===== src/rtl/yuv_stream_packer.sv =====
// Packs the per-pixel Y/U/V (or raw) beat stream into OUT_WIDTH-bit words,
// with header packing, per-frame config latching and end-of-frame flush.

package yuv_stream_packer_pkg;
    localparam int unsigned DTYPE_WIDTH = 8;

    localparam logic [DTYPE_WIDTH-1:0] DTYPE_FRAME_START  = 8'h01;
    localparam logic [DTYPE_WIDTH-1:0] DTYPE_FRAME_END    = 8'h02;
    localparam logic [DTYPE_WIDTH-1:0] DTYPE_ROW_START    = 8'h03;
    localparam logic [DTYPE_WIDTH-1:0] DTYPE_ROW_END      = 8'h04;
    localparam logic [DTYPE_WIDTH-1:0] DTYPE_HEADER_START = 8'h05;
    localparam logic [DTYPE_WIDTH-1:0] DTYPE_HEADER       = 8'h06;
    localparam logic [DTYPE_WIDTH-1:0] DTYPE_PIXEL        = 8'h80;
    localparam logic [DTYPE_WIDTH-1:0] DTYPE_PIXEL_MASK   = 8'h80;

    localparam logic [1:0] MODE_YUV444 = 2'd0;
    localparam logic [1:0] MODE_YUV422 = 2'd1;
    localparam logic [1:0] MODE_YONLY  = 2'd2;

    typedef struct packed {
        logic [DTYPE_WIDTH-1:0] dtype;
        logic [15:0]            meta;
        logic [7:0]             y;
        logic [7:0]             u;
        logic [7:0]             v;
    } beat_t;
endpackage

module yuv_stream_packer
    import yuv_stream_packer_pkg::*;
#(
    parameter int unsigned OUT_WIDTH       = 32,
    parameter int unsigned RAW_PIXEL_SHIFT = 0,
    parameter int unsigned IMAGE_TYPE_IDX  = 0
) (
    input  logic                   clk,
    input  logic                   resetb,
    input  logic [15:0]            image_type,
    input  logic [1:0]             mode,
    input  logic                   little_endian,
    input  logic                   dvi,
    input  logic [DTYPE_WIDTH-1:0] dtypei,
    input  logic [15:0]            meta_datai,
    input  logic [7:0]             yi,
    input  logic [7:0]             ui,
    input  logic [7:0]             vi,
    output logic                   dvo,
    output logic [DTYPE_WIDTH-1:0] dtypeo,
    output logic [OUT_WIDTH-1:0]   datao,
    output logic                   err
);

    localparam int unsigned AW  = OUT_WIDTH + 24;
    localparam int unsigned FW  = $clog2(AW + 1);
    localparam int unsigned HS  = OUT_WIDTH / 16;
    localparam int unsigned HSW = $clog2(HS);

    typedef enum logic [1:0] {ST_STREAM, ST_FLUSH, ST_END} state_e;

    // Stage 1 registers
    logic        r_s1_dv;
    beat_t       r_s1_beat;
    logic [15:0] r_s1_image_type;
    logic [1:0]  r_s1_mode;
    logic        r_s1_le;

    // Stage 2 state
    state_e                 r_state;
    logic [15:0]            r_cfg_image_type;
    logic [1:0]             r_cfg_mode;
    logic                   r_cfg_le;
    logic [AW-1:0]          r_acc;
    logic [FW-1:0]          r_fill;
    logic                   r_phase;
    logic [7:0]             r_u0;
    logic [7:0]             r_v0;
    logic [OUT_WIDTH-1:0]   r_hdr;
    logic [HSW-1:0]         r_hdr_slot;
    logic [15:0]            r_hdr_idx;
    logic                   r_dvo;
    logic [DTYPE_WIDTH-1:0] r_dtypeo;
    logic [OUT_WIDTH-1:0]   r_datao;
    logic                   r_err;

    logic                 w_is_pixel;
    logic                 w_is_hdr;
    logic                 w_raw;
    logic [7:0]           w_raw_byte;
    logic [7:0]           w_u_avg;
    logic [7:0]           w_v_avg;
    logic [23:0]          w_push;
    logic [1:0]           w_nbytes;
    logic [AW-1:0]        w_acc_push;
    logic [FW-1:0]        w_fill_push;
    logic                 w_emit;
    logic [OUT_WIDTH-1:0] w_word;
    logic [OUT_WIDTH-1:0] w_flush_word;
    logic [15:0]          w_hdr_val;
    logic [OUT_WIDTH-1:0] w_hdr_next;
    logic                 w_hdr_done;
    logic                 w_hdr_pending;

    // Reverses byte order so the first-pushed byte lands in bits [7:0].
    function automatic logic [OUT_WIDTH-1:0] f_swap(input logic [OUT_WIDTH-1:0] x);
        logic [OUT_WIDTH-1:0] res;
        res = '0;
        for (int unsigned i = 0; i < OUT_WIDTH / 8; i++) begin
            res[8*i +: 8] = x[OUT_WIDTH-8-8*i +: 8];
        end
        return res;
    endfunction

    always_ff @(posedge clk) begin
        if (!resetb) begin
            r_s1_dv         <= 1'b0;
            r_s1_beat       <= '0;
            r_s1_image_type <= '0;
            r_s1_mode       <= '0;
            r_s1_le         <= 1'b0;
        end else begin
            r_s1_dv         <= dvi;
            r_s1_beat       <= '{dtype: dtypei, meta: meta_datai, y: yi, u: ui, v: vi};
            r_s1_image_type <= image_type;
            r_s1_mode       <= mode;
            r_s1_le         <= little_endian;
        end
    end

    assign w_is_pixel = r_s1_dv && (|(r_s1_beat.dtype & DTYPE_PIXEL_MASK));
    assign w_is_hdr   = r_s1_dv && (r_s1_beat.dtype == DTYPE_HEADER);
    assign w_raw      = (r_cfg_image_type == 16'd0);
    assign w_raw_byte = 8'(r_s1_beat.meta >> RAW_PIXEL_SHIFT);
    assign w_u_avg    = 8'((9'(r_u0) + 9'(r_s1_beat.u)) >> 1);
    assign w_v_avg    = 8'((9'(r_v0) + 9'(r_s1_beat.v)) >> 1);

    // Bytes contributed by this pixel beat, left-aligned (first byte in [23:16]).
    always_comb begin
        w_push   = '0;
        w_nbytes = 2'd1;
        if (w_raw) begin
            w_push = {w_raw_byte, 16'h0000};
        end else begin
            case (r_cfg_mode)
                MODE_YUV444: begin
                    w_push   = {r_s1_beat.y, r_s1_beat.u, r_s1_beat.v};
                    w_nbytes = 2'd3;
                end
                MODE_YUV422: begin
                    if (r_phase) begin
                        w_push   = {r_s1_beat.y, w_u_avg, w_v_avg};
                        w_nbytes = 2'd3;
                    end else begin
                        w_push = {r_s1_beat.y, 16'h0000};
                    end
                end
                default: w_push = {r_s1_beat.y, 16'h0000};
            endcase
        end
    end

    // Accumulator keeps the oldest byte at the MSB; bits below the fill level stay zero.
    assign w_acc_push   = r_acc | ({w_push, {OUT_WIDTH{1'b0}}} >> r_fill);
    assign w_fill_push  = r_fill + FW'({w_nbytes, 3'b000});
    assign w_emit       = (w_fill_push >= FW'(OUT_WIDTH));
    assign w_word       = r_cfg_le ? f_swap(w_acc_push[AW-1 -: OUT_WIDTH])
                                   : w_acc_push[AW-1 -: OUT_WIDTH];
    assign w_flush_word = r_cfg_le ? f_swap(r_acc[AW-1 -: OUT_WIDTH])
                                   : r_acc[AW-1 -: OUT_WIDTH];

    assign w_hdr_val     = (r_hdr_idx == 16'(IMAGE_TYPE_IDX)) ? r_cfg_image_type
                                                              : r_s1_beat.meta;
    assign w_hdr_next    = r_cfg_le ? {w_hdr_val, r_hdr[OUT_WIDTH-1:16]}
                                    : {r_hdr[OUT_WIDTH-17:0], w_hdr_val};
    assign w_hdr_done    = (r_hdr_slot == HSW'(HS - 1));
    assign w_hdr_pending = (r_hdr_slot != '0);

    always_ff @(posedge clk) begin
        if (!resetb) begin
            r_state          <= ST_STREAM;
            r_cfg_image_type <= '0;
            r_cfg_mode       <= '0;
            r_cfg_le         <= 1'b0;
            r_acc            <= '0;
            r_fill           <= '0;
            r_phase          <= 1'b0;
            r_u0             <= '0;
            r_v0             <= '0;
            r_hdr            <= '0;
            r_hdr_slot       <= '0;
            r_hdr_idx        <= '0;
            r_dvo            <= 1'b0;
            r_dtypeo         <= '0;
            r_datao          <= '0;
            r_err            <= 1'b0;
        end else begin
            r_dvo    <= 1'b0;
            r_dtypeo <= '0;
            r_datao  <= '0;
            case (r_state)
                // Flush word went out last cycle; FRAME_END follows and any new beat is lost.
                ST_FLUSH: begin
                    r_dvo    <= 1'b1;
                    r_dtypeo <= DTYPE_FRAME_END;
                    r_state  <= ST_END;
                    if (r_s1_dv) begin
                        r_err <= 1'b1;
                    end
                end
                default: begin
                    r_state <= ST_STREAM;
                    if (r_s1_dv && !w_is_hdr && w_hdr_pending) begin
                        r_err      <= 1'b1;
                        r_hdr_slot <= '0;
                    end
                    if (w_is_pixel) begin
                        r_phase <= ~r_phase;
                        if (!r_phase) begin
                            r_u0 <= r_s1_beat.u;
                            r_v0 <= r_s1_beat.v;
                        end
                        if (w_emit) begin
                            r_dvo    <= 1'b1;
                            r_dtypeo <= DTYPE_PIXEL;
                            r_datao  <= w_word;
                            r_acc    <= w_acc_push << OUT_WIDTH;
                            r_fill   <= w_fill_push - FW'(OUT_WIDTH);
                        end else begin
                            r_acc  <= w_acc_push;
                            r_fill <= w_fill_push;
                        end
                    end else if (w_is_hdr) begin
                        r_hdr     <= w_hdr_next;
                        r_hdr_idx <= r_hdr_idx + 16'd1;
                        if (w_hdr_done) begin
                            r_dvo      <= 1'b1;
                            r_dtypeo   <= DTYPE_HEADER;
                            r_datao    <= w_hdr_next;
                            r_hdr_slot <= '0;
                        end else begin
                            r_hdr_slot <= r_hdr_slot + HSW'(1);
                        end
                    end else if (r_s1_dv) begin
                        r_dvo    <= 1'b1;
                        r_dtypeo <= r_s1_beat.dtype;
                        case (r_s1_beat.dtype)
                            DTYPE_FRAME_START: begin
                                r_cfg_image_type <= r_s1_image_type;
                                r_cfg_mode       <= r_s1_mode;
                                r_cfg_le         <= r_s1_le;
                                r_err            <= 1'b0;
                                r_acc            <= '0;
                                r_fill           <= '0;
                                r_hdr_slot       <= '0;
                                r_hdr_idx        <= '0;
                            end
                            DTYPE_HEADER_START: begin
                                r_acc      <= '0;
                                r_fill     <= '0;
                                r_hdr_slot <= '0;
                                r_hdr_idx  <= '0;
                            end
                            DTYPE_ROW_START: r_phase <= 1'b0;
                            DTYPE_FRAME_END: begin
                                if (r_fill != '0) begin
                                    r_dtypeo <= DTYPE_PIXEL;
                                    r_datao  <= w_flush_word;
                                    r_acc    <= '0;
                                    r_fill   <= '0;
                                    r_state  <= ST_FLUSH;
                                end
                            end
                            default: ;
                        endcase
                    end
                end
            endcase
        end
    end

    assign dvo    = r_dvo;
    assign dtypeo = r_dtypeo;
    assign datao  = r_datao;
    assign err    = r_err;

endmodule

===== config.mk =====
export PLATFORM = ihp-sg13g2
export DESIGN_NAME = yuv_stream_packer
export DESIGN_NICKNAME = d
export VERILOG_FILES = /design/src/rtl/yuv_stream_packer.sv
export SDC_FILE = /design/constraint.sdc
export NUM_CORES = 1
export LEC_CHECK = 0
export ABC_CLOCK_PERIOD_IN_PS = 3300
export BUFFER_PORTS_ARGS = -buffer_cell sg13g2_buf_2
export CORE_MARGIN = 22
export CORE_UTILIZATION = 40
export DETAILED_ROUTE_END_ITERATION = 10
export GPL_ROUTABILITY_DRIVEN = 1
export GPL_TIMING_DRIVEN = 0
export PLACE_DENSITY = 0.62
export SYNTH_ARGS = -nofsm -noshare
export SYNTH_HDL_FRONTEND = slang
export SYNTH_SLANG_ARGS = --single-unit

===== constraint.sdc =====
create_clock -name clk -period 3.3 [get_ports clk]
set_clock_uncertainty 0.2 [all_clocks]
set_input_delay 0.165 -clock clk [delete_from_list [all_inputs] [get_ports clk]]
set_output_delay 0.165 -clock clk [all_outputs]
set_load 0.02 [all_outputs]

===== ihp-sg13g2_excerpts/config.mk =====
# Excerpt of ihp-sg13g2/config.mk
# The design's config.mk overrides what is set with ?=.
export DONT_USE_CELLS += \
sg13g2_lgcp_1 \
sg13g2_sighold \
sg13g2_slgcp_1 \
sg13g2_dfrbp_2
export MIN_ROUTING_LAYER    ?= Metal2
export MAX_ROUTING_LAYER    ?= Metal5

===== ihp-sg13g2_excerpts/tech.lef =====
# Excerpt of ihp-sg13g2/lef/sg13g2_tech.lef
LAYER Metal1
  TYPE ROUTING ;
  DIRECTION HORIZONTAL ;
  PITCH 0.42 ;
  WIDTH 0.16 ;
END Metal1
LAYER Metal2
  TYPE ROUTING ;
  DIRECTION VERTICAL ;
  PITCH 0.48 ;
  WIDTH 0.20 ;
END Metal2
LAYER Metal3
  TYPE ROUTING ;
  DIRECTION HORIZONTAL ;
  PITCH 0.42 ;
  WIDTH 0.20 ;
END Metal3
LAYER Metal4
  TYPE ROUTING ;
  DIRECTION VERTICAL ;
  PITCH 0.48 ;
  WIDTH 0.20 ;
END Metal4
LAYER Metal5
  TYPE ROUTING ;
  DIRECTION HORIZONTAL ;
  PITCH 0.42 ;
  WIDTH 0.20 ;
END Metal5
# Excerpt of ihp-sg13g2/lef/sg13g2_stdcell.lef
SITE CoreSite
  CLASS CORE ;
  SIZE 0.48 BY 3.78 ;
END CoreSite

===== ihp-sg13g2_excerpts/setRC.tcl =====
# Excerpt of ihp-sg13g2/setRC.tcl
# Resistance in kohm and capacitance in pF, per um of wire. Final timing uses extracted values instead.
set_layer_rc -layer Metal2 -resistance 2.53519E-03 -capacitance 1.69121E-04
set_layer_rc -layer Metal3 -resistance 1.54329E-03 -capacitance 1.82832E-04
set_layer_rc -layer Metal4 -resistance 6.31424E-04 -capacitance 1.66454E-04
set_layer_rc -layer Metal5 -resistance 6.84051E-04 -capacitance 8.57431E-05
set_wire_rc -signal -resistance 2.07259E-03 -capacitance 1.73072E-04
set_wire_rc -clock -resistance 2.48603E-03 -capacitance 1.44812E-04

===== ihp-sg13g2_excerpts/cells.lib =====
/* Parts of the Liberty data used for synthesis and timing (excerpt, values as in the source). It
   holds, for a selection of cell families, the type with the most instances after synthesis (run
   1). It also covers part of the worst setup path after layout (run 1). Delay tables are given for
   some arcs of that path, cut to the rows and columns near its slews and loads. Of an arc's
   conditions, only those that set its delay on the path are kept. The other tables are samples, cut
   to their first index points. Everything else is left out. */
/* ihp-sg13g2/lib/sg13g2_stdcell_typ_1p20V_25C.lib */
library (sg13g2_stdcell_typ_1p20V_25C) {
  delay_model : table_lookup;
  capacitive_load_unit (1,pf);
  leakage_power_unit : "1pW";
  time_unit : "1ns";
  voltage_unit : "1V";
  input_threshold_pct_fall : 50;
  input_threshold_pct_rise : 50;
  nom_temperature : 25;
  nom_voltage : 1.2;
  output_threshold_pct_fall : 50;
  output_threshold_pct_rise : 50;
  slew_lower_threshold_pct_fall : 20;
  slew_lower_threshold_pct_rise : 20;
  slew_upper_threshold_pct_fall : 80;
  slew_upper_threshold_pct_rise : 80;
  operating_conditions (sg13g2_stdcell_typ_1p20V_25C) {
    process : 1;
    temperature : 25;
    voltage : 1.2;
  }
  power_lut_template (POWER_7x7ds1) {
    variable_1 : input_transition_time;
    variable_2 : total_output_net_capacitance;
  }
  lu_table_template (TIMING_DELAY_7x7ds1) {
    variable_1 : input_net_transition;
    variable_2 : total_output_net_capacitance;
  }
  power_lut_template (passive_POWER_7x1ds1) {
    variable_1 : input_transition_time;
  }
  cell (sg13g2_a21oi_1) {
    area : 9.072;
    cell_leakage_power : 114.477;
    pin (Y) {
      direction : "output";
      function : "!((A1*A2)+B1)";
      internal_power () {
        related_pin : "B1";
        rise_power (POWER_7x7ds1) {
          index_1 ("0.0186, 0.0966");
          index_2 ("0.001, 0.0234");
          values ( \
            "0.00220478, 0.00264468", \
            "0.00214634, 0.00240001" \
          );
        }
      }
    }
    pin (A1) {
      direction : "input";
      capacitance : 0.00301392;
    }
    pin (A2) {
      direction : "input";
      capacitance : 0.00304949;
    }
    pin (B1) {
      direction : "input";
      capacitance : 0.00287829;
    }
  }
  cell (sg13g2_a221oi_1) {
    area : 14.5152;
    pin (Y) {
      direction : "output";
      function : "!((A1*A2)+(B1*B2)+C1)";
      timing () {
        related_pin : "B1";
        timing_sense : negative_unate;
        timing_type : combinational;
        when : "(A1 * !A2 * B2 * !C1)";
        cell_fall (TIMING_DELAY_7x7ds1) {
          index_1 ("0.0966, 0.174, 0.3294");
          index_2 ("0.001, 0.0234");
          values ( \
            "0.0772352, 0.182867", \
            "0.0973099, 0.22022", \
            "0.125271, 0.279726" \
          );
        }
      }
    }
    pin (A1) {
      direction : "input";
      capacitance : 0.00296655;
    }
    pin (A2) {
      direction : "input";
      capacitance : 0.00300247;
    }
    pin (B1) {
      direction : "input";
      capacitance : 0.00292453;
    }
    pin (B2) {
      direction : "input";
      capacitance : 0.00302059;
    }
    pin (C1) {
      direction : "input";
      capacitance : 0.0028559;
    }
  }
  cell (sg13g2_and2_1) {
    area : 9.072;
    cell_leakage_power : 137.61;
    pin (X) {
      direction : "output";
      function : "(A*B)";
    }
    pin (A) {
      direction : "input";
      capacitance : 0.00254256;
    }
    pin (B) {
      direction : "input";
      capacitance : 0.00253612;
    }
  }
  cell (sg13g2_buf_1) {
    area : 7.2576;
    pin (X) {
      direction : "output";
      function : "A";
      timing () {
        related_pin : "A";
        timing_sense : positive_unate;
        timing_type : combinational;
        cell_rise (TIMING_DELAY_7x7ds1) {
          index_1 ("0.0186, 0.0966");
          index_2 ("0.0234, 0.039");
          values ( \
            "0.115315, 0.158891", \
            "0.149228, 0.192875" \
          );
        }
      }
    }
    pin (A) {
      direction : "input";
      capacitance : 0.00226339;
    }
  }
  cell (sg13g2_dfrbpq_1) {
    area : 48.9888;
    cell_leakage_power : 510.516;
    pin (Q) {
      direction : "output";
      function : "IQ";
      timing () {
        related_pin : "CLK";
        timing_sense : non_unate;
        timing_type : rising_edge;
        cell_rise (TIMING_DELAY_7x7ds1) {
          index_1 ("0.0186, 0.0966, 0.174");
          index_2 ("0.0234, 0.039, 0.0648");
          values ( \
            "0.221556, 0.264872, 0.336742", \
            "0.259702, 0.303134, 0.374646", \
            "0.28525, 0.328671, 0.400172" \
          );
        }
      }
    }
    pin (CLK) {
      direction : "input";
      capacitance : 0.00276968;
      internal_power () {
        rise_power (passive_POWER_7x1ds1) {
          index_1 ("0.0186, 0.0966");
          values ( \
            "0.0110468, 0.0106605" \
          );
        }
      }
    }
    pin (D) {
      direction : "input";
      capacitance : 0.00141962;
    }
    pin (RESET_B) {
      direction : "input";
      capacitance : 0.00508666;
    }
    ff (IQ,IQN) {
      clear : "RESET_B'";
      clocked_on : "CLK";
      next_state : "D";
    }
  }
  cell (sg13g2_nor4_1) {
    area : 10.8864;
    pin (Y) {
      direction : "output";
      function : "!(A+B+C+D)";
      timing () {
        related_pin : "A";
        timing_sense : negative_unate;
        timing_type : combinational;
        cell_rise (TIMING_DELAY_7x7ds1) {
          index_1 ("0.0186, 0.0966, 0.174, 0.3294");
          index_2 ("0.0234, 0.039, 0.0648");
          values ( \
            "0.382602, 0.56597, 0.868755", \
            "0.408673, 0.592505, 0.895954", \
            "0.427982, 0.612178, 0.915749", \
            "0.462158, 0.646941, 0.950795" \
          );
        }
      }
    }
    pin (A) {
      direction : "input";
      capacitance : 0.00298675;
    }
    pin (B) {
      direction : "input";
      capacitance : 0.003003;
    }
    pin (C) {
      direction : "input";
      capacitance : 0.00297233;
    }
    pin (D) {
      direction : "input";
      capacitance : 0.00283259;
    }
  }
  cell (sg13g2_o21ai_1) {
    area : 9.072;
    pin (Y) {
      direction : "output";
      function : "!((A1+A2)*B1)";
      timing () {
        related_pin : "A2";
        timing_sense : negative_unate;
        timing_type : combinational;
        cell_fall (TIMING_DELAY_7x7ds1) {
          index_1 ("0.6408, 1.263, 2.5074");
          index_2 ("0.001, 0.0234, 0.039");
          values ( \
            "0.105905, 0.314431, 0.408094", \
            "0.119384, 0.412472, 0.536391", \
            "0.127418, 0.532428, 0.707497" \
          );
        }
      }
    }
    pin (A1) {
      direction : "input";
      capacitance : 0.00337155;
    }
    pin (A2) {
      direction : "input";
      capacitance : 0.0033406;
    }
    pin (B1) {
      direction : "input";
      capacitance : 0.00320963;
    }
  }
  cell (sg13g2_or3_1) {
    area : 12.7008;
    pin (X) {
      direction : "output";
      function : "(A+B+C)";
      timing () {
        related_pin : "A";
        timing_sense : positive_unate;
        timing_type : combinational;
        cell_fall (TIMING_DELAY_7x7ds1) {
          index_1 ("0.0186, 0.0966");
          index_2 ("0.001, 0.0234");
          values ( \
            "0.132965, 0.207909", \
            "0.159973, 0.235072" \
          );
        }
      }
    }
    pin (A) {
      direction : "input";
      capacitance : 0.00259423;
    }
    pin (B) {
      direction : "input";
      capacitance : 0.00252763;
    }
    pin (C) {
      direction : "input";
      capacitance : 0.00240308;
    }
  }
}

-- Use of the excerpt's cells after synthesis (run 1)
- cells by type (library cell ; count ; area of all instances (µm²)):
    dfrbpq_1 ; 255 ; 12492.1
    a21oi_1 ; 143 ; 1297.3
    and2_1 ; 122 ; 1106.8
    o21ai_1 ; 121 ; 1097.7
    buf_1 ; 109 ; 791.1
    a221oi_1 ; 24 ; 348.4
    nor4_1 ; 21 ; 228.6
    or3_1 ; 6 ; 76.2
    types not in the excerpt (30) ; 772 ; 8039.0
    total ; 1573 ; 25477.2

-- Cell delays on the worst setup path of the routed design (run 1)
With extracted wires. A load is pins plus wire; the timer also models wire resistance, so a delay can differ from the table's value at that load.
- path type: register to register
- clock arrival at the launching flip-flop: 0.2981 ns
- arcs (library cell ; timing arc ; edge in and out ; input wire delay (ns) ; slew at the input (ns) ; fanout ; load capacitance (pF) ; cell delay (ns) ; output arrival (ns)):
    dfrbpq_1 ; CLK -> Q ; rise -> rise ; 0.0000 ; 0.0245 ; 5 ; 0.0235 ; 0.2245 ; 0.5226
    a22oi_1 ; A2 -> Y ; rise -> fall ; 0.0003 ; 0.1014 ; 3 ; 0.0115 ; 0.1278 ; 0.6507
    o21ai_1 ; A2 -> Y ; fall -> rise ; 0.0001 ; 0.0970 ; 3 ; 0.0162 ; 0.1995 ; 0.8503
    buf_2 ; A -> X ; rise -> rise ; 0.0002 ; 0.1923 ; 3 ; 0.0103 ; 0.1368 ; 0.9873
    buf_1 ; A -> X ; rise -> rise ; 0.0001 ; 0.0392 ; 8 ; 0.0325 ; 0.1497 ; 1.1370
    a221oi_1 ; B1 -> Y ; rise -> fall ; 0.0004 ; 0.1382 ; 1 ; 0.0050 ; 0.1086 ; 1.2460
    nor4_1 ; A -> Y ; fall -> rise ; 0.0000 ; 0.0983 ; 4 ; 0.0418 ; 0.6243 ; 1.8704
    o21ai_1 ; A2 -> Y ; rise -> fall ; 0.0021 ; 0.7278 ; 2 ; 0.0219 ; 0.3128 ; 2.1853
    a221oi_1 ; A2 -> Y ; fall -> rise ; 0.0007 ; 0.2555 ; 2 ; 0.0179 ; 0.3437 ; 2.5297
    nor2_1 ; B -> Y ; rise -> fall ; 0.0004 ; 0.2874 ; 1 ; 0.0051 ; 0.0880 ; 2.6181
    or3_1 ; A -> X ; fall -> fall ; 0.0001 ; 0.0653 ; 1 ; 0.0037 ; 0.1582 ; 2.7764
- arrival: 2.7765 ns
- data required time: 3.2879 ns
- slack: 0.5115 ns

==> results_dict.tcl, run 1 <==
set metrics [dict create \
    run_status "finished clean" \
    worstHoldPathCells 1 \
    crit_type "register to register" \
    synth_cell_types 38 \
    netlist.area_leader.share_pct 49.0 \
    dp_hpwl_um 55500 \
    core_region_area_um2 62900 \
    nFillCells 3610 \
    hp-start "r_s1_beat[43]" \
    ys_warn_count 1 \
    critPathLaunchType "register" \
    cts_tree "done" \
    grt_pass1_wl_um 102000 \
    drtAntennaViolNets 0 \
    vias_per_cell 6.13 \
    r2r_end "datao[27]" \
    yosys.area.top_type "dfrbpq_1" \
    hold_end "dtypeo[3]" \
    rsz0062_at_grt "false" \
    io_pins 112 \
    leakage_uw 2.11 \
    p_per_area_nw_per_um2 224 \
    initial_core_util_pct 40.5 \
    grt_max_degree 9 \
    drv_fanout 0 \
    ys_ff_latch 255 \
    rows 66 \
    rr_startpoint "r_s1_beat[0]" \
    tap_cells 0 \
    max-cap-violations 0 \
    synth_flop_cell "dfrbpq_1" \
    synth_common_cells "dfrbpq_1, a21oi_1, and2_1, nand2_1, o21ai_1" \
    overflow 0 \
    fin_crit_ns 2.79 \
    crit_required_ns 3.29 \
    setup_tns_ns 0 \
    port_buffers 110 \
    syn_inst 1573 \
    fmax_mhz 359 \
    post-cts-setup-buffers 0 \
    synth_most_common_cell "dfrbpq_1" \
    setup_viol 0 \
    ys_top_cells_by_area "dfrbpq_1, mux2_1, a21oi_1" \
    die_area_um2 87800 \
    setup_slack_ns 0.511 \
    dieWidth_um 296 \
    finalNetCount 2213 \
    fin_crit_sh_pct 84.5 \
    slew_viol_final 0 \
    r2r_slack_ns 0.51 \
    via_count 13100 \
    globalplace.congestion 0.540 \
    vdd_drop_max_uv 4830 \
    layout-drive-gt1-share_pct 8.68 \
    worst_pin_slew_ns 0.728 \
    cts_sinks 255 \
    grt_pass1_vias 13200 \
    syn_area_um2 25500 \
    first_iter_violations 897 \
    reg2reg_depth 10 \
    slew_headroom_pct 71.0 \
    grt.total_usage_pct 10.2 \
    avgSynthCellArea_um2 16.2 \
    cts-buffers-inserted 41 \
    diodes 0 \
    cts-root-buf "buf_8" \
    worst_ep_arrival_time_ns 2.78 \
    antenna_found_initial 0 \
    hold_viol_final 0 \
    cp_max_fo 8 \
    clockBufferDepth 3 \
    path_clk_slew_ns 0.03 \
    holdCritPathClass "register to register" \
    area_growth_pct 24.8 \
    finalWirelength_um 69600 \
    wl_per_cell_um 32.5 \
    ys_seq_area_share_pct 49.0 \
    drc_errors 0 \
    preCtsSetupSlack_ns 0.634 \
    h-tree-depth 3 \
    whs_ns 0.0628 \
    critPathCaptureType "register" \
    insertion_delay_ns 0.31 \
    dieHeight_um 296 \
    dr.pass1.iters 5 \
]
[stage by stage]
step / power (µW) / util, % / instances / cell area (µm²)
3_5_place_dp: 4560 / 46.1 / 2032 / 29000
2_1_floorplan: 4440 / - / 1827 / 27300
3_3_place_gp: 4530 / 45.0 / 1937 / 28300
6_report: 7120 / 50.6 / 2142 / 31800
4_1_cts: 7130 / 50.6 / 2142 / 31800
5_1_grt: 7280 / 50.6 / 2142 / 31800
[registers in the layout (all words and copies together) (netlist names), 8 cells and up]
register and count:
r_u0 8, r_cfg_image_type 16, r_v0 8, r_hdr_idx 16
r_hdr 32, dtypeo 8, r_s1_beat 48, datao 32
r_acc 56, r_s1_image_type 16
[repair_timing]
action | 4_1_cts | 5_1_grt
endpoints found under the hold margin | 68 | 0
hold buffers | 68 | 0
setup endpoints to repair | 0 | 0
gates resized for setup | 0 | 0
[report_power, final]
| part | internal [µW] | switching (µW) | total, µW |
|---|---|---|---|
| sequential | 4230 | 14.8 | 4250 |
| clock | 1610 | 926 | 2540 |
| combinational | 136 | 197 | 333 |
[logic make-up after synthesis]
group           after synthesis  synth area share, %
flops                       255                 49.0
simple gates                610                 20.9
mux                         109                 7.77
xor+xnor                     32                 1.82
buf+inv                     180                 5.17
compound gates              386                 15.2
other cells                   1               0.0285
[layer usage]
| layer | GRT usage (%) | wire, µm | part of all wire [%] |
|---|---|---|---|
| Metal3 | 17.6 | 32800 | 47 |
| Metal4 | 1.13 | 5150 | 7.4 |
| Metal2 | 22.7 | 31200 | 45 |
| Metal5 | 0.124 | 450 | 0.65 |
[how the worst max path moves through the flow]
stage          slack (ns)        end  cells past startpoint                 from
3_3_place_gp         0.75  datao[31]                     10  r_cfg_image_type[7]
2_1_floorplan        1.46  r_acc[30]                     11         r_s1_beat[9]
5_1_grt              0.37  datao[27]                     10         r_s1_beat[1]
3_5_place_dp         0.63  datao[27]                     10         r_s1_beat[0]
6_report             0.51  datao[27]                     10         r_s1_beat[0]
4_1_cts              0.63  datao[27]                     10         r_s1_beat[0]
[cell type report]
type                    count  area [µm²]  share of cell area (%)
inverters                  50         272                   0.856
plain buffers             130        1050                    3.29
clock buffers              41        1660                    5.23
multi-input cells        1137       11700                    36.7
clock inverters             1        5.44                  0.0171
tie cells                 255        1850                    5.82
flip-flops and latches    255       12500                    39.3
repair buffers            273        2800                    8.80
[placed cells by master (no fill, tap or decap), types with 19 or more instances in the layout]
master	synthesis	final
dfrbpq_1	255	255
o21ai_1	121	121
a21oi_1	143	143
nor4_1	21	21
a22oi_1	63	63
a221oi_1	24	24
nand2b_1	65	65
tiehi	1	255
buf_16	0	32
nand2_1	122	122
nor3_1	36	36
nor2_1	120	120
xor2_1	19	19
buf_2	16	126
inv_1	50	51
mux2_1	108	108
dlygate4sd3_1	0	68
nand3_1	49	49
and2_1	122	122
buf_1	109	204
a21o_1	30	30
[critical path, cell delays in order, from the launching register on]
cell and delay [ns]:
dfrbpq_1 0.22, a22oi_1 0.13, o21ai_1 0.20, buf_2 0.14, buf_1 0.15, a221oi_1 0.11
nor4_1 0.62, o21ai_1 0.31, a221oi_1 0.34, nor2_1 0.09, or3_1 0.16
(Power assumes the default switching activity.)
==> run 2: changes to the inputs <==
--- a/config.mk
+++ b/config.mk
@@ -5,7 +5,8 @@
 export SDC_FILE = /design/constraint.sdc
 export NUM_CORES = 1
 export LEC_CHECK = 0
-export ABC_CLOCK_PERIOD_IN_PS = 3300
+export ABC_AREA = 1
+export ABC_CLOCK_PERIOD_IN_PS = 2900
 export BUFFER_PORTS_ARGS = -buffer_cell sg13g2_buf_2
 export CORE_MARGIN = 22
 export CORE_UTILIZATION = 40
==> constraint.sdc (replaced) <==
create_clock -name clk -period 2.9 [get_ports clk]
set_clock_uncertainty 0.2 [all_clocks]
set_input_delay 0.145 -clock clk [delete_from_list [all_inputs] [get_ports clk]]
set_output_delay 0.145 -clock clk [all_outputs]
set_load 0.02 [all_outputs]
==> results_dict.tcl, run 2 <==
set metrics [dict create \
    run_status "finished clean" \
    critPathLaunchType "register" \
    r2r_end "datao[26]" \
    fmax_mhz 372 \
    nFillCells 3457 \
    via_count 13000 \
    synth_common_cells "nand2_1, dfrbpq_1, inv_1" \
    rr_startpoint "r_cfg_image_type[15]" \
    finalWirelength_um 62600 \
    core_region_area_um2 59200 \
    ys_warn_count 1 \
    synth_cell_types 31 \
    critPathCaptureType "register" \
    cts_tree "done" \
    fin_crit_sh_pct 92.8 \
    cts-root-buf "buf_8" \
    leakage_uw 1.95 \
    ys_ff_latch 255 \
    overflow 0 \
    worst_ep_arrival_time_ns 2.61 \
    vdd_drop_max_uv 4950 \
    holdCritPathClass "register to register" \
    multi_input_area_um2 9330 \
    cts_resized 0 \
    fin_crit_ns 2.69 \
    grt_pass1_wl_um 93700 \
    layout-drive-gt1-share_pct 9.03 \
    whs_ns 0.0617 \
    synth_flop_cell "dfrbpq_1" \
    insertion_delay_ns 0.30 \
    area_growth_pct 26.4 \
    first_iter_violations 889 \
    slew_viol_final 0 \
    dieHeight_um 289 \
    largest_reg_flops 56 \
    path_clk_slew_ns 0.02 \
    wl_per_cell_um 27.9 \
    finalNetCount 2318 \
    final_cell_mix "nand2_1, dfrbpq_1, tiehi, inv_1, o21ai_1" \
    worstHoldPathCells 2 \
    hp-start "r_s1_beat[43]" \
    h-tree-depth 3 \
    dr.pass1.iters 5 \
    slew_headroom_pct 81.3 \
    hold_viol_final 0 \
    r2r_slack_ns 0.21 \
    reg2reg_depth 14 \
    ys_seq_area_share_pct 52.0 \
    globalplace.congestion 0.544 \
    hold_end "dtypeo[3]" \
    grt_max_degree 9 \
    initial_core_util_pct 40.6 \
    ff_latch_area_um2 12500 \
    die_area_um2 83600 \
    dp_hpwl_um 51200 \
    cp_max_fo 8 \
    drtAntennaViolNets 0 \
    ys_top_cells_by_area "dfrbpq_1, nand2_1, o21ai_1" \
    setup_tns_ns 0 \
    setup_viol 0 \
    largest_register "r_acc" \
    crit_required_ns 2.82 \
    clockBufferDepth 3 \
    p_per_area_nw_per_um2 267 \
    max-cap-violations 0 \
    setup_slack_ns 0.209 \
    syn_area_um2 24000 \
    syn_inst 1673 \
    crit_type "register to register" \
    drc_errors 0 \
    avgSynthCellArea_um2 14.4 \
    cts-buffers-inserted 41 \
    yosys.area.top_type "dfrbpq_1" \
    rows 64 \
    rsz0062_at_grt "false" \
    netlist.area_leader.share_pct 52.0 \
    antenna_found_initial 1 \
    diodes 0 \
    dieWidth_um 289 \
    io_pins 112 \
    reg.largest.list "r_acc: 56 flops, r_s1_beat: 48 flops" \
    grt_pass1_vias 13200 \
    grt.total_usage_pct 9.74 \
    cts_sinks 255 \
    vias_per_cell 5.77 \
    preCtsSetupSlack_ns 0.136 \
    synth_most_common_cell "nand2_1" \
    worst_pin_slew_ns 0.469 \
    final_common_cell "nand2_1" \
    drv_fanout 0 \
    tap_cells 0 \
    port_buffers 110 \
]
-- run 2: worst max-delay path by stage --
stage                         startpoint       endpoint  slack (ns)  depth (start not counted)
floorplan                        r_s1_dv  r_hdr_idx[12]        1.06                         18
global placement    r_cfg_image_type[13]      datao[22]        0.42                         12
detailed placement  r_cfg_image_type[14]      datao[26]        0.14                         14
CTS                 r_cfg_image_type[14]      datao[25]        0.12                         16
global route        r_cfg_image_type[15]      datao[25]        0.03                         16
finish              r_cfg_image_type[15]      datao[26]        0.21                         14
-- run 2: cell type report --
class                      instances  area share (%)
multi-input combinational       1072            30.7
inverter                         241            4.40
clock inverter                     1          0.0179
timing repair buffer             278            9.36
tie                              255            6.09
clock buffer                      41            5.47
buffer                           104            2.85
sequential                       255            41.1
-- run 2: timing repair --
item	CTS	global route
hold endpoints to repair	69	0
hold buffers	69	0
setup buffers	0	1
setup endpoints to repair	0	29
-- run 2: where the power goes --
group          switching [µW]  total (µW)  internal, µW
Sequential               25.3        4860          4830
Clock                    1020        2850          1830
Combinational             254         403           148
Total                    1300        8110          6810
-- run 2: per-layer routing --
| metal | vias up | GRT usage [%] | wire (µm) |
|---|---|---|---|
| Metal5 | - | 0.0896 | 308 |
| Metal4 | 27 | 0.518 | 4420 |
| Metal3 | 593 | 16.6 | 29400 |
| Metal2 | 5796 | 22.3 | 28400 |
| Metal1 | 6554 | - | - |
-- run 2: critical path: stages, from the launching register on --
cell      delay (ns)
dfrbpq_1        0.20
nor4_1          0.17
and2_1          0.12
buf_1           0.18
nand2_2         0.13
o21ai_1         0.10
xnor2_1         0.19
a21oi_2         0.12
nor2_2          0.08
buf_8           0.10
buf_1           0.20
buf_2           0.16
buf_1           0.21
nand3_1         0.14
a21oi_1         0.21
-- run 2: logic make-up after synthesis --
| group | synth area share (%) |
|---|---|
| AOI/OAI and AO/OA | 19.9 |
| DFF | 52.0 |
| xor gates and xnor gates | 0.785 |
| and+or+nand+nor | 18.2 |
| buffers and inverters | 9.17 |
| other | 0.0302 |
-- run 2: metrics by stage --
step	utilization, %	power, µW	cell area (µm²)	cells
floorplan	-	5080	25900	1927
global route	51.3	8310	30400	2247
finish	51.3	8110	30400	2247
CTS	51.3	8130	30400	2246
global placement	45.4	5200	26900	2037
detailed placement	46.6	5230	27600	2135
==> run 3: changes to the inputs <==
--- a/config.mk
+++ b/config.mk
@@ -6,8 +6,9 @@
 export NUM_CORES = 1
 export LEC_CHECK = 0
 export ABC_AREA = 1
-export ABC_CLOCK_PERIOD_IN_PS = 2900
+export ABC_CLOCK_PERIOD_IN_PS = 2600
 export BUFFER_PORTS_ARGS = -buffer_cell sg13g2_buf_2
+export CORE_ASPECT_RATIO = 1.2
 export CORE_MARGIN = 22
 export CORE_UTILIZATION = 40
 export DETAILED_ROUTE_END_ITERATION = 10
==> constraint.sdc (replaced) <==
create_clock -name clk -period 2.6 [get_ports clk]
set_clock_uncertainty 0.2 [all_clocks]
set_input_delay 0.13 -clock clk [delete_from_list [all_inputs] [get_ports clk]]
set_output_delay 0.13 -clock clk [all_outputs]
set_load 0.02 [all_outputs]
==> results_dict.tcl, run 3 (synthesis gave the netlist of run 2 again) <==
set metrics [dict create \
    slew_headroom_pct 83.6 \
    antenna_found_initial 0 \
    p_total_uw 9050 \
    drtAntennaViolNets 0 \
    crit_required_ns 2.55 \
    cts_tree "done" \
    dp_hpwl_um 49800 \
    r2r_end "r_hdr_idx[10]" \
    tap_cells 0 \
    dieHeight_um 313 \
    grt_pass1_vias 12900 \
    cts-buffers-inserted 41 \
    fin_crit_ns 2.44 \
    vdd_drop_max_uv 16300 \
    cts-root-buf "buf_8" \
    cts_sinks 255 \
    whs_ns 0.0643 \
    r2r_slack_ns 0.16 \
    die_area_um2 83700 \
    slew_viol_final 0 \
    layout-drive-gt1-share_pct 9.41 \
    globalplace.congestion 0.531 \
    largest_reg_flops 56 \
    p_per_area_nw_per_um2 297 \
    dr.pass1.iters 5 \
    worstHoldPathCells 2 \
    io_pins 112 \
    rows 70 \
    hold_end "dtypeo[5]" \
    path_clk_slew_ns 0.03 \
    setup_tns_ns 0 \
    leakage_uw 1.94 \
    hold_viol_final 0 \
    port_buffers 110 \
    grt_pass1_wl_um 91500 \
    vias_per_cell 5.79 \
    reg.largest.list "r_acc: 56 flops, r_s1_beat: 48 flops" \
    worst_pin_slew_ns 0.412 \
    rsz0062_at_grt "false" \
    largest_register "r_acc" \
    final_common_cell "nand2_1" \
    grt.total_usage_pct 9.59 \
    fmax_mhz 410 \
    holdCritPathClass "register to register" \
    hp-start "r_s1_beat[45]" \
    via_count 13000 \
    h-tree-depth 3 \
    initial_core_util_pct 40.6 \
    setup_viol 0 \
    critPathLaunchType "register" \
    clockBufferDepth 3 \
    first_iter_violations 840 \
    drv_fanout 0 \
    insertion_delay_ns 0.31 \
    area_growth_pct 26.7 \
    finalWirelength_um 62000 \
    core_region_area_um2 59200 \
    rr_startpoint "r_s1_dv" \
    overflow 0 \
    max-cap-violations 0 \
    crit_type "register to register" \
    cp_max_fo 8 \
    grt_max_degree 9 \
    run_status "finished clean" \
    reg2reg_depth 21 \
    dieWidth_um 268 \
    final_cell_mix "nand2_1, dfrbpq_1, tiehi, inv_1, o21ai_1" \
    fin_crit_sh_pct 93.8 \
    wl_per_cell_um 27.5 \
    worst_ep_arrival_time_ns 2.39 \
    diodes 0 \
    drc_errors 0 \
    finalNetCount 2324 \
    critPathCaptureType "register" \
]
run 3: how the worst max path moves through the flow:
stage | from | endpoint | slack [ns] | cells past startpoint
2_1_floorplan | r_s1_dv | r_hdr_idx[12] | 0.76 | 18
3_3_place_gp | r_cfg_image_type[13] | datao[30] | 0.03 | 12
3_5_place_dp | r_cfg_image_type[13] | datao[30] | -0.24 | 16
4_1_cts | r_cfg_image_type[3] | datao[30] | 0.01 | 16
5_1_grt | r_cfg_image_type[12] | r_acc[33] | 0.005 | 17
6_report | r_s1_dv | r_hdr_idx[10] | 0.16 | 21
run 3: final cells by class:
type	count	area [µm²]
sequential	255	12500
tie	255	1850
fill	3463	28700
clock buffer	41	1660
timing repair buffer	285	2900
inverter	241	1340
multi-input combinational	1072	9350
buffer	103	860
clock inverter	1	5.44
run 3: per-layer routing:
metal | GRT usage, % | routed length, µm | vias up
Metal1 | - | - | 6553
Metal2 | 23.2 | 29400 | 5893
Metal3 | 15.1 | 27300 | 580
Metal4 | 1.03 | 5130 | 13
Metal5 | 0.0286 | 134 | -
run 3: power breakdown:
part	internal [µW]	switching, µW	total [µW]
registers	5390	25.5	5410
clock network	2040	1140	3180
logic	169	285	454
total	7600	1450	9050
run 3: metrics by stage:
step | instance area, µm² | setup slack (ns) | cells | utilization (%)
6_report | 30500 | 0.160 | 2253 | 51.5
5_1_grt | 30500 | 0.00501 | 2253 | 51.5
4_1_cts | 30400 | 0.0106 | 2248 | 51.4
3_5_place_dp | 27600 | -0.236 | 2135 | 46.6
3_3_place_gp | 26900 | 0.0345 | 2037 | 45.4
2_1_floorplan | 25900 | 0.760 | 1927 | -
run 3: worst max-delay path: stages (launching register included):
cell and delay [ns]:
dfrbpq_1 0.18, buf_8 0.08, buf_2 0.12, nand2_1 0.07
nor3_1 0.12, nand2_2 0.09, buf_8 0.08, buf_1 0.16
nor2_2 0.12, a21oi_2 0.06, nor2_2 0.10, nand2_2 0.06
inv_2 0.03, nand3_1 0.10, nor2_2 0.11, nand2_2 0.07
nor2_2 0.10, nand3_1 0.18, buf_1 0.11, inv_1 0.04
nor2_1 0.03, nor3_1 0.09
run 3: what timing repair did:
action / 4_1_cts / 5_1_grt
endpoints found under the setup margin: 45 / 58
setup buffers: 2 / 6
endpoints found under the hold margin: 72 / 0
pin swaps: 1 / 4
resized for setup: 1 / 6
hold buffers: 69 / 0
